### src/rtl/hazard_scoreboard_if.sv
// -----------------------------------------------------------------------------
// hazard_scoreboard_if
// Groups the decoder-side request, variable-latency writeback and stall/debug
// response signals of the hazard scoreboard.
//   id_*        : instruction currently in ID (sources, destination, latency)
//   wb_*        : writeback from the variable-latency unit (DIV)
//   stall_op    : hold ID and bubble EX
//   busy_vec_op : per-register pending-write flags
// Modports:
//   master : decoder / pipeline side, drives id_* and wb_*
//   slave  : scoreboard side, drives stall_op and busy_vec_op
// -----------------------------------------------------------------------------
interface hazard_scoreboard_if #(
  parameter int NUM_REGS   = 32,
  parameter int REG_ADDR_W = 5,
  parameter int CNT_W      = 4
);
  logic                  id_valid_ip;
  logic [REG_ADDR_W-1:0] id_rs1_ip;
  logic                  id_rs1_use_ip;
  logic [REG_ADDR_W-1:0] id_rs2_ip;
  logic                  id_rs2_use_ip;
  logic [REG_ADDR_W-1:0] id_rd_ip;
  logic                  id_rd_we_ip;
  logic [CNT_W-1:0]      id_lat_ip;
  logic                  wb_valid_ip;
  logic [REG_ADDR_W-1:0] wb_rd_ip;
  logic                  stall_op;
  logic [NUM_REGS-1:0]   busy_vec_op;

  modport master (
    output id_valid_ip, id_rs1_ip, id_rs1_use_ip, id_rs2_ip, id_rs2_use_ip,
           id_rd_ip, id_rd_we_ip, id_lat_ip, wb_valid_ip, wb_rd_ip,
    input  stall_op, busy_vec_op
  );

  modport slave (
    input  id_valid_ip, id_rs1_ip, id_rs1_use_ip, id_rs2_ip, id_rs2_use_ip,
           id_rd_ip, id_rd_we_ip, id_lat_ip, wb_valid_ip, wb_rd_ip,
    output stall_op, busy_vec_op
  );
endinterface

### src/rtl/hazard_scoreboard.sv
// -----------------------------------------------------------------------------
// hazard_scoreboard
// Register scoreboard for the ID stage. Tracks every in-flight register write,
// either with a fixed countdown (ALU/load/MUL) or as a variable-latency entry
// that waits for a writeback (DIV), and stalls ID on RAW and WAW hazards.
// Ports:
//   clk   : core clock
//   reset : synchronous, active-high; clears all entries, forces stall_op low
//   sb    : hazard_scoreboard_if.slave (id_* request, wb_* writeback,
//           stall_op, busy_vec_op)
//   perf_stall_cnt_op : [31:0] saturating count of stall cycles
//                       (present only when SCOREBOARD_PERF_EN is defined)
// Optional feature macro: SCOREBOARD_PERF_EN
// -----------------------------------------------------------------------------
module hazard_scoreboard #(
  parameter int NUM_REGS   = 32,
  parameter int REG_ADDR_W = $clog2(NUM_REGS),
  parameter int MAX_LAT    = 8,
  parameter int CNT_W      = $clog2(MAX_LAT + 1)
) (
  input  logic               clk,
  input  logic               reset,
  hazard_scoreboard_if.slave sb
`ifdef SCOREBOARD_PERF_EN
  ,
  output logic [31:0]        perf_stall_cnt_op
`endif
);

  // Clamp a requested fixed latency to the longest countdown supported.
  function automatic logic [CNT_W-1:0] sat_lat(input logic [CNT_W-1:0] lat);
    if (lat > CNT_W'(MAX_LAT)) return CNT_W'(MAX_LAT);
    return lat;
  endfunction

  // Increment that sticks at all-ones instead of wrapping.
  function automatic logic [31:0] sat_inc32(input logic [31:0] v);
    if (v == 32'hFFFF_FFFF) return v;
    return v + 32'd1;
  endfunction

  logic [NUM_REGS-1:0] busy;
  logic [NUM_REGS-1:0] is_var;
  logic [CNT_W-1:0]    cnt [NUM_REGS];
  logic [NUM_REGS-1:0] ready;

  logic rs1_haz;
  logic rs2_haz;
  logic waw_haz;
  logic stall_raw;
  logic issue;

  // A source is ready if nothing is pending, or its producer completes
  // (countdown at 1, or matching writeback) in this very cycle.
  always_comb begin
    ready = '0;
    for (int r = 0; r < NUM_REGS; r++) begin
      ready[r] = !busy[r]
               || (!is_var[r] && (cnt[r] == CNT_W'(1)))
               || (is_var[r] && sb.wb_valid_ip && (sb.wb_rd_ip == REG_ADDR_W'(r)));
    end
  end

  assign rs1_haz = sb.id_rs1_use_ip && (sb.id_rs1_ip != '0) && !ready[sb.id_rs1_ip];
  assign rs2_haz = sb.id_rs2_use_ip && (sb.id_rs2_ip != '0) && !ready[sb.id_rs2_ip];
  // WAW looks at busy, not ready: a same-cycle completion still blocks the
  // new write so issue and retire never touch one entry on the same edge.
  assign waw_haz = sb.id_rd_we_ip && (sb.id_rd_ip != '0) && busy[sb.id_rd_ip];

  assign stall_raw = sb.id_valid_ip && (rs1_haz || rs2_haz || waw_haz);
  assign issue     = sb.id_valid_ip && !stall_raw && sb.id_rd_we_ip && (sb.id_rd_ip != '0);

  assign sb.stall_op    = !reset && stall_raw;
  assign sb.busy_vec_op = busy;

  // Entry 0 is only ever written by reset, so x0 never becomes busy.
  always_ff @(posedge clk) begin
    if (reset) begin
      busy   <= '0;
      is_var <= '0;
      for (int r = 0; r < NUM_REGS; r++) cnt[r] <= '0;
    end else begin
      for (int r = 1; r < NUM_REGS; r++) begin
        if (issue && (sb.id_rd_ip == REG_ADDR_W'(r))) begin
          busy[r] <= 1'b1;
          if (sb.id_lat_ip == '0) begin
            is_var[r] <= 1'b1;
            cnt[r]    <= '0;
          end else begin
            is_var[r] <= 1'b0;
            cnt[r]    <= sat_lat(sb.id_lat_ip);
          end
        end else if (busy[r] && !is_var[r]) begin
          if (cnt[r] != '0) cnt[r] <= cnt[r] - CNT_W'(1);
          if (cnt[r] <= CNT_W'(1)) busy[r] <= 1'b0;
        end else if (busy[r] && is_var[r] && sb.wb_valid_ip
                     && (sb.wb_rd_ip == REG_ADDR_W'(r))) begin
          busy[r]   <= 1'b0;
          is_var[r] <= 1'b0;
        end
      end
    end
  end

`ifdef SCOREBOARD_PERF_EN
  logic [31:0] perf_cnt;

  always_ff @(posedge clk) begin
    if (reset) perf_cnt <= '0;
    else if (sb.stall_op) perf_cnt <= sat_inc32(perf_cnt);
  end

  assign perf_stall_cnt_op = perf_cnt;
`endif

endmodule

### src/flat_wrapper.sv
// flat-port wrapper written by rule: the top's interface ports become plain ports
module hazard_scoreboard_flat 
#(
  parameter int NUM_REGS   = 32,
  parameter int REG_ADDR_W = $clog2(NUM_REGS),
  parameter int MAX_LAT    = 8,
  parameter int CNT_W      = $clog2(MAX_LAT + 1)
)
  (clk, reset, sb_id_valid_ip, sb_id_rs1_ip, sb_id_rs1_use_ip, sb_id_rs2_ip, sb_id_rs2_use_ip, sb_id_rd_ip, sb_id_rd_we_ip, sb_id_lat_ip, sb_wb_valid_ip, sb_wb_rd_ip, sb_stall_op, sb_busy_vec_op);
  hazard_scoreboard_if #(.NUM_REGS(NUM_REGS), .REG_ADDR_W(REG_ADDR_W), .CNT_W(CNT_W)) sb_i ();
  input  logic clk;
  input  logic reset;
  input wire logic [$bits(sb_i.id_valid_ip)-1:0] sb_id_valid_ip;
  input wire logic [$bits(sb_i.id_rs1_ip)-1:0] sb_id_rs1_ip;
  input wire logic [$bits(sb_i.id_rs1_use_ip)-1:0] sb_id_rs1_use_ip;
  input wire logic [$bits(sb_i.id_rs2_ip)-1:0] sb_id_rs2_ip;
  input wire logic [$bits(sb_i.id_rs2_use_ip)-1:0] sb_id_rs2_use_ip;
  input wire logic [$bits(sb_i.id_rd_ip)-1:0] sb_id_rd_ip;
  input wire logic [$bits(sb_i.id_rd_we_ip)-1:0] sb_id_rd_we_ip;
  input wire logic [$bits(sb_i.id_lat_ip)-1:0] sb_id_lat_ip;
  input wire logic [$bits(sb_i.wb_valid_ip)-1:0] sb_wb_valid_ip;
  input wire logic [$bits(sb_i.wb_rd_ip)-1:0] sb_wb_rd_ip;
  output wire logic [$bits(sb_i.stall_op)-1:0] sb_stall_op;
  output wire logic [$bits(sb_i.busy_vec_op)-1:0] sb_busy_vec_op;
  assign sb_i.id_valid_ip = sb_id_valid_ip;
  assign sb_i.id_rs1_ip = sb_id_rs1_ip;
  assign sb_i.id_rs1_use_ip = sb_id_rs1_use_ip;
  assign sb_i.id_rs2_ip = sb_id_rs2_ip;
  assign sb_i.id_rs2_use_ip = sb_id_rs2_use_ip;
  assign sb_i.id_rd_ip = sb_id_rd_ip;
  assign sb_i.id_rd_we_ip = sb_id_rd_we_ip;
  assign sb_i.id_lat_ip = sb_id_lat_ip;
  assign sb_i.wb_valid_ip = sb_wb_valid_ip;
  assign sb_i.wb_rd_ip = sb_wb_rd_ip;
  assign sb_stall_op = sb_i.stall_op;
  assign sb_busy_vec_op = sb_i.busy_vec_op;
  hazard_scoreboard #(.NUM_REGS(NUM_REGS), .REG_ADDR_W(REG_ADDR_W), .MAX_LAT(MAX_LAT), .CNT_W(CNT_W)) u_core (.clk(clk), .reset(reset), .sb(sb_i));
endmodule
### config.mk
export PLATFORM = asap7
export DESIGN_NAME = hazard_scoreboard_flat
export DESIGN_NICKNAME = d
export VERILOG_FILES = /design/src/rtl/hazard_scoreboard_if.sv /design/src/rtl/hazard_scoreboard.sv /design/src/flat_wrapper.sv
export SDC_FILE = /design/constraint.sdc
export NUM_CORES = 1
export LEC_CHECK = 0
export BUFFER_PORTS_ARGS = -buffer_cell BUFx2_ASAP7_75t_R
export CAP_MARGIN = 5
export CORE_ASPECT_RATIO = 0.8
export CORE_MARGIN = 3
export CORE_UTILIZATION = 55
export CORNER = BC
export DETAILED_ROUTE_END_ITERATION = 10
export HOLD_SLACK_MARGIN = 3.0
export PLACE_DENSITY = 0.77
export SETUP_SLACK_MARGIN = 2.0
export SYNTH_ARGS = -nofsm -noshare
export SYNTH_HDL_FRONTEND = slang
export SYNTH_SLANG_ARGS = --single-unit
### constraint.sdc
# times in ps, capacitances in fF
create_clock -name clk -period 400 [get_ports clk]
set_input_delay 80 -clock clk [delete_from_list [all_inputs] [get_ports clk]]
set_output_delay 80 -clock clk [all_outputs]
set_load 3 [all_outputs]
==> impl_metrics.csv, run 1 <==
group,metric,value,unit
global_route,grtUsageTotal,11.0,%
worst_hold_path,hold_path.class,"reg2reg",
global_route,grt-ovfl-total,0,
timing,period_minus_slack,406,ps
timing,setup_violations,1,
timing,setup_slack,-6.33,ps
synth,yosysSeqAreaShare,27.4,%
timing,clock_skew,5.86,ps
finish,area_growth,10.4,%
finish,layout_commonest_cell,"INVx1",
outcome,violations,"setup timing",
synth,synth_cells,1715,
timing,tightest_slew,179,ps
die,io_pins,64,
clock_network,htreeDepth,4,
global_route,grt_pass1_wl,8710,µm
global_route,grt_pass1_vias,15491,
placement,port_buffers,62,
setup_path,slowest_stage,"OR5x1",
synth,synth_flop_cell,"DFFHQNx1",
power_and_ir_drop,sequentialPowerShare,44.2,%
synth,synthAdderAreaFrac,0,%
power_and_ir_drop,p_clk_share,42.8,%
placement,hpwl,4560,µm
synth,synthArstFlopShare,0,%
finish,drive_gt1_share,30.6,%
synth,syn_avg_cell_area,0.116,µm²
setup_path,criticalPathCategory,"in2out",
power_and_ir_drop,internal_power,1.16,mW
clock_network,cts.reportedPaths.clkPinSlew,15,ps
setup_path,endpoint_kind,"primary output",
timing,hold_violations,0,
die,fp.dieArea,625,µm²
route,drt-total-wl,6000,µm
placement,gp_congestion,0.695,
job,timing.max_cap.violations,0,
synth,yosys.area_share.xor_xnor,1.54,%
power_and_ir_drop,p_leak,154,nW
die,start_util,56.8,%
power_and_ir_drop,switching_share,27.6,%
route,vias_per_cell,9.19,
die,die_x,27.2,µm
clock_network,clockBufferDepth,2,
route,drc_errors,0,
synth,syn_nets,1746,
setup_path,cp.arrival,326,ps
clock_network,cts_tree,"built",
route,dr.pass1.iters,5,
timing,drv_slew,0,
outcome,status,"finished, violations left",
clock_network,cts_buffers,17,
die,rows,61,
placement,dpl_worst_slack,-20.3,ps
timing,fmax,2460,MHz
finish,diodes,0,
synth,synth_comb_area_leader,"simple AND/OR/NAND/NOR gates",
synth,ys_ff_latch,186,
finish,layout_common_cells,"INVx1 (212), DFFHQNx1 (183), AND3x1 (135)",
route,drtIter0Drc,620,
synth,ys_top_cells_by_area,"DFFHQNx1 (27%), AND3x1 (6.0%), OR3x1 (5.0%)",
synth,yosys.area_share.simple,34.5,%
setup_path,critPathMaxStageDelay,37,ps
synth,synth_compound_area_share,28.1,%
clock_network,insertion_delay,68,ps
route,wl_per_cell,3.04,µm
power_and_ir_drop,ir_worst_vdd,6100,µV
global_route,grt_max_degree,54,
timing,slew_headroom,44.1,%
timing,rsz0062_at_grt,"true",
clock_network,root_buffer,"BUFx4",
timing,finalCritPeriodShare,102,%
die,core,349,µm²
route,ant_nets,0,
synth,yosysTopAreaCellShare,27.4,%
setup_path,worstPathMaxFanout,13,
synth,yosysUniqueCellTypes,47,
setup_path,critPathRequiredTime,320,ps
timing,tns,-6.33,ps
synth,synth_top_cell_by_area,"DFFHQNx1",
synth,ys_warn_count,1,
power_and_ir_drop,p_per_area,7360,nW/µm²
power_and_ir_drop,p_switching,0.444,mW
power_and_ir_drop,combPwrFrac,12.9,%
route,vias,18162,
setup_path,cp-start-kind,"input pin",
setup_path,crit_path_cell_trace,"BUFx2 -> INVx2 -> OR5x1 -> OA211x2 -> AO221x1 -> OA22x2 -> AO221x1 -> OA211x2 -> OR3x1 -> AND3x2 -> BUFx6f",
die,fp.dieH,23.0,µm
finish,nets,1873,
clock_network,clkSinkCount,186,
synth,synthesis.area,198,µm²
metrics by stage:
stage | util, % | total power, mW | hold slack [ps] | instances | cell area, µm²
2_1_floorplan | - | 0.889 | 35.8 | 1715 | 199
3_3_place_gp | 60.6 | 0.935 | 37.3 | 1935 | 211
3_5_place_dp | 60.6 | 0.937 | 37.0 | 1935 | 211
4_1_cts | 62.7 | 1.60 | 37.3 | 1977 | 219
5_1_grt | 62.7 | 1.63 | 38.7 | 1977 | 219
6_report | 62.7 | 1.61 | 37.9 | 1977 | 219
power by group through the flow:
stage               combinational (mW)  clock, mW  sequential [mW]
finish                           0.208      0.689            0.712
global route                     0.212      0.711            0.712
CTS                              0.203      0.688            0.713
detailed placement               0.200          0            0.736
global placement                 0.199          0            0.736
floorplan                        0.154          0            0.735
cells in the mapped netlist (all sizes together) (23+ instances only):
cell	instances
DFFHQN	186
OR3	114
BUF	89
AND4	69
OR4	42
AO21	106
OR2	32
NAND2	90
OA21	64
AO32	51
AND2	106
OA211	61
AND3	137
INV	217
AO221	37
NOR2	99
OR5	25
AOI21	52
AOI211	23
kinds of logic (layout without fill, tap and decap cells):
| group | Yosys count | after routing |
|---|---|---|
| AO/OA/AOI/OAI | 464 | 464 |
| XOR/XNOR | 19 | 19 |
| buffers and inverters | 306 | 446 |
| flip-flops | 186 | 186 |
| other | 1 | 1 |
| AND/OR/NAND/NOR | 739 | 739 |
sequential cells by signal (all words and copies together) (netlist names):
name / count
u_core.cnt: 124
u_core.is_var: 31
u_core.sb.busy_vec_op: 31
metal layers:
layer	track usage, %	vias to the layer above	wire length, µm
M1	-	6511	-
M2	24.6	9545	1900
M3	20.2	1888	2690
M4	6.03	212	1180
M5	3.10	6	238
M6	0	0	0
M7	0	-	0
cell type report:
type | count | area [µm²]
Fill cell | 1813 | 130
Multi-Input combinational cell | 1222 | 127
Sequential cell | 186 | 54.3
Timing Repair Buffer | 197 | 17.7
Inverter | 217 | 9.61
Clock buffer | 22 | 5.03
Tap cell | 122 | 3.56
Clock inverter | 10 | 1.30
Tie cell | 1 | 0.0437
critical path, delay by kind of cell:
family          cells  cell delay (ps)
buf+inv             3               47
compound gates      5              120
simple gates        3               74
final timing paths:
path                             to  cells past startpoint  slack, ps         startpoint
setup / recovery        sb_stall_op                     11         -6     sb_wb_valid_ip
hold / removal    u_core.cnt[0][55]                      1         38  u_core.cnt[0][55]
setup reg to reg  u_core.cnt[0][57]                     14         38  u_core.cnt[1][46]
hold reg to reg   u_core.cnt[0][55]                      1         38  u_core.cnt[0][55]
what timing repair did:
action                                  4_1_cts  5_1_grt
hold buffers                                  0        0
pin swaps                                    11        2
endpoints found under the setup margin        1        1
gates resized for setup                      17        0
setup buffers                                10        0
Power figures use the tool's default switching activity.
==> run 2: changes to the inputs <==
- BUFFER_PORTS_ARGS: -buffer_cell BUFx2_ASAP7_75t_R -> -buffer_cell BUFx4_ASAP7_75t_R
==> run 2 against run 1 <==
Against the previous run:
- the flow still finishes with violations (setup timing)
- register-to-register slack gained 19 ps
- clock-buffer cell count fell by 5
- first-iteration DRC count decreased by 7.1%
- wire length up 0.30%
- fmax fell by 0.19%
- largest power group unchanged
==> impl_metrics.csv, run 2 (synthesis gave the netlist of run 1 again) <==
group,metric,value,unit
outcome,status,"finished, violations left",
outcome,violations,"setup timing",
timing,setup_slack,-7.12,ps
route,dr.pass1.iters,4,
finish,layout_commonest_cell,"INVx1",
setup_path,criticalPathCategory,"in2out",
timing,rsz0062_at_grt,"true",
timing,finalCritPeriodShare,102,%
setup_path,r2r_cells,13,
setup_path,worstPathMaxFanout,7,
setup_path,critPathMaxStageDelay,27,ps
worst_hold_path,worst_hold_path.num_cells,1,
job,timing.max_cap.violations,0,
route,drc_errors,0,
clock_network,clkSinkCount,186,
setup_path,critPathRequiredTime,320,ps
timing,setup_violations,1,
power_and_ir_drop,p_total,1.53,mW
route,wl_per_cell,3.06,µm
finish,area_growth,11.5,%
finish,largest_reg_flops,124,
placement,hpwl,4590,µm
setup_path,cp.arrival,327,ps
setup_path,crit_buf_inv,3,
finish,diodes,0,
clock_network,cts_buffers,17,
clock_network,holdBufCountCts,0,
placement,gp_congestion,0.693,
placement,placedCellCount,1928,
global_route,grt-ovfl-total,0,
global_route,grt_pass1_vias,15114,
die,fp.dieH,23.0,µm
die,io_pins,64,
route,ant_nets,0,
route,vias,17821,
finish,nets,1865,
setup_path,cp-start-kind,"input pin",
power_and_ir_drop,p_clk_share,39.7,%
timing,drv_slew,0,
die,fp.dieArea,625,µm²
setup_path,crit_path_cell_trace,"BUFx4 -> BUFx6f -> NOR2x1 -> AND5x1 -> OR3x1 -> OA21x2 -> OA211x2 -> OR4x1 -> AOI21x1 -> OR3x1 -> AND3x2 -> BUFx6f",
power_and_ir_drop,p_leak,155,nW
setup_path,crit_cells,12,
die,rows,61,
die,core,349,µm²
timing,clock_skew,6.60,ps
clock_network,cts_tree,"built",
die,start_util,56.8,%
timing,period_minus_slack,407,ps
route,vias_per_cell,9.05,
die,die_x,27.2,µm
power_and_ir_drop,p_switching,0.469,mW
setup_path,endpoint_kind,"primary output",
power_and_ir_drop,combPwrFrac,13.8,%
finish,stdcell_count,1969,
timing,slew_headroom,43.2,%
power_and_ir_drop,switching_share,30.6,%
route,drtIter0Drc,576,
setup_path,cpLargestDelayFamily,"simple AND/OR/NAND/NOR gates",
power_and_ir_drop,sequentialPowerShare,46.5,%
setup_path,slowest_stage,"OR4x1",
clock_network,clockBufferDepth,2,
clock_network,root_buffer,"BUFx4",
clock_network,insertion_delay,69,ps
finish,layout_common_cells,"INVx1 (212), DFFHQNx1 (177), AND3x1 (136)",
clock_network,htreeDepth,4,
route,drt-total-wl,6020,µm
timing,fmax,2460,MHz
finish,drive_gt1_share,30.5,%
global_route,grt_pass1_wl,8690,µm
timing,hold_violations,0,
finish,regMostFlops,"u_core.cnt",
power_and_ir_drop,internal_power,1.06,mW
global_route,grtUsageTotal,11.0,%
power_and_ir_drop,p_per_area,6930,nW/µm²
timing,finalHoldWorstSlack,38.7,ps
global_route,grt_max_degree,54,
placement,port_buffers,62,
clock_network,cts.reportedPaths.clkPinSlew,16,ps
worst_hold_path,hold_path.class,"reg2reg",
power_and_ir_drop,ir_worst_vdd,4770,µV
timing,tightest_slew,182,ps
-- run 2: changes by cell type in the layout (fill, tap and decap cells not counted), moves of 6 or more --
cell,previous run,this run
DFFHQNx2,3,9
CKINVDCx6p67,0,7
BUFx3,118,106
BUFx2,57,0
BUFx4,1,60
DFFHQNx1,183,177
-- run 2: path summary, 6_finish.rpt --
kind,from,endpoint,slack (ps)
worst max-delay path,sb_wb_rd_ip[2],sb_stall_op,-7
worst min-delay path,u_core.cnt[0][55],u_core.cnt[0][55],39
worst max register to register,u_core.cnt[0][61],u_core.cnt[1][36],57
worst min register to register,u_core.cnt[0][55],u_core.cnt[0][55],39
-- run 2: metrics by stage --
stage          instance area, µm²  setup TNS, ps  utilization [%]  setup slack, ps
4_1_cts                       221          -2.42             63.4            -2.42
2_1_floorplan                 199              0                -             2.42
6_report                      221          -7.12             63.4            -7.12
3_5_place_dp                  213           -429             61.0            -12.8
5_1_grt                       221          -10.4             63.4            -10.4
3_3_place_gp                  213           -195             61.0            -8.66
-- run 2: metal layers --
metal	wire length [µm]	global-route usage [%]	up-vias	part of all wire [%]
M6	3	0	0	0.050
M1	-	-	6494	-
M7	0	0	-	0
M2	1930	24.5	9407	32
M3	2760	20.9	1757	46
M4	1110	5.68	161	18
M5	223	2.69	2	3.7
-- run 2: repair_timing --
action | in CTS | in global routing
endpoints found under the setup margin | 1 | 1
pin swaps | 10 | 0
endpoints found under the hold margin | 0 | 0
setup buffers | 8 | 1
gates resized for setup | 12 | 3
-- run 2: cell type report --
type / instances / area (µm²)
Clock inverter: 15 / 4.13
Fill cell: 1819 / 128
Sequential cell: 186 / 54.4
Tap cell: 122 / 3.56
Inverter: 217 / 9.59
Multi-Input combinational cell: 1222 / 127
Timing Repair Buffer: 189 / 18.7
Tie cell: 1 / 0.0437
Clock buffer: 17 / 3.37
-- run 2: power groups by stage --
stage	Clock, mW	Sequential, mW	Combinational [mW]
after floorplan	0	0.735	0.154
after CTS	0.607	0.712	0.207
after global placement	0	0.736	0.205
after global routing	0.630	0.711	0.215
after detailed placement	0	0.736	0.206
final	0.608	0.712	0.212
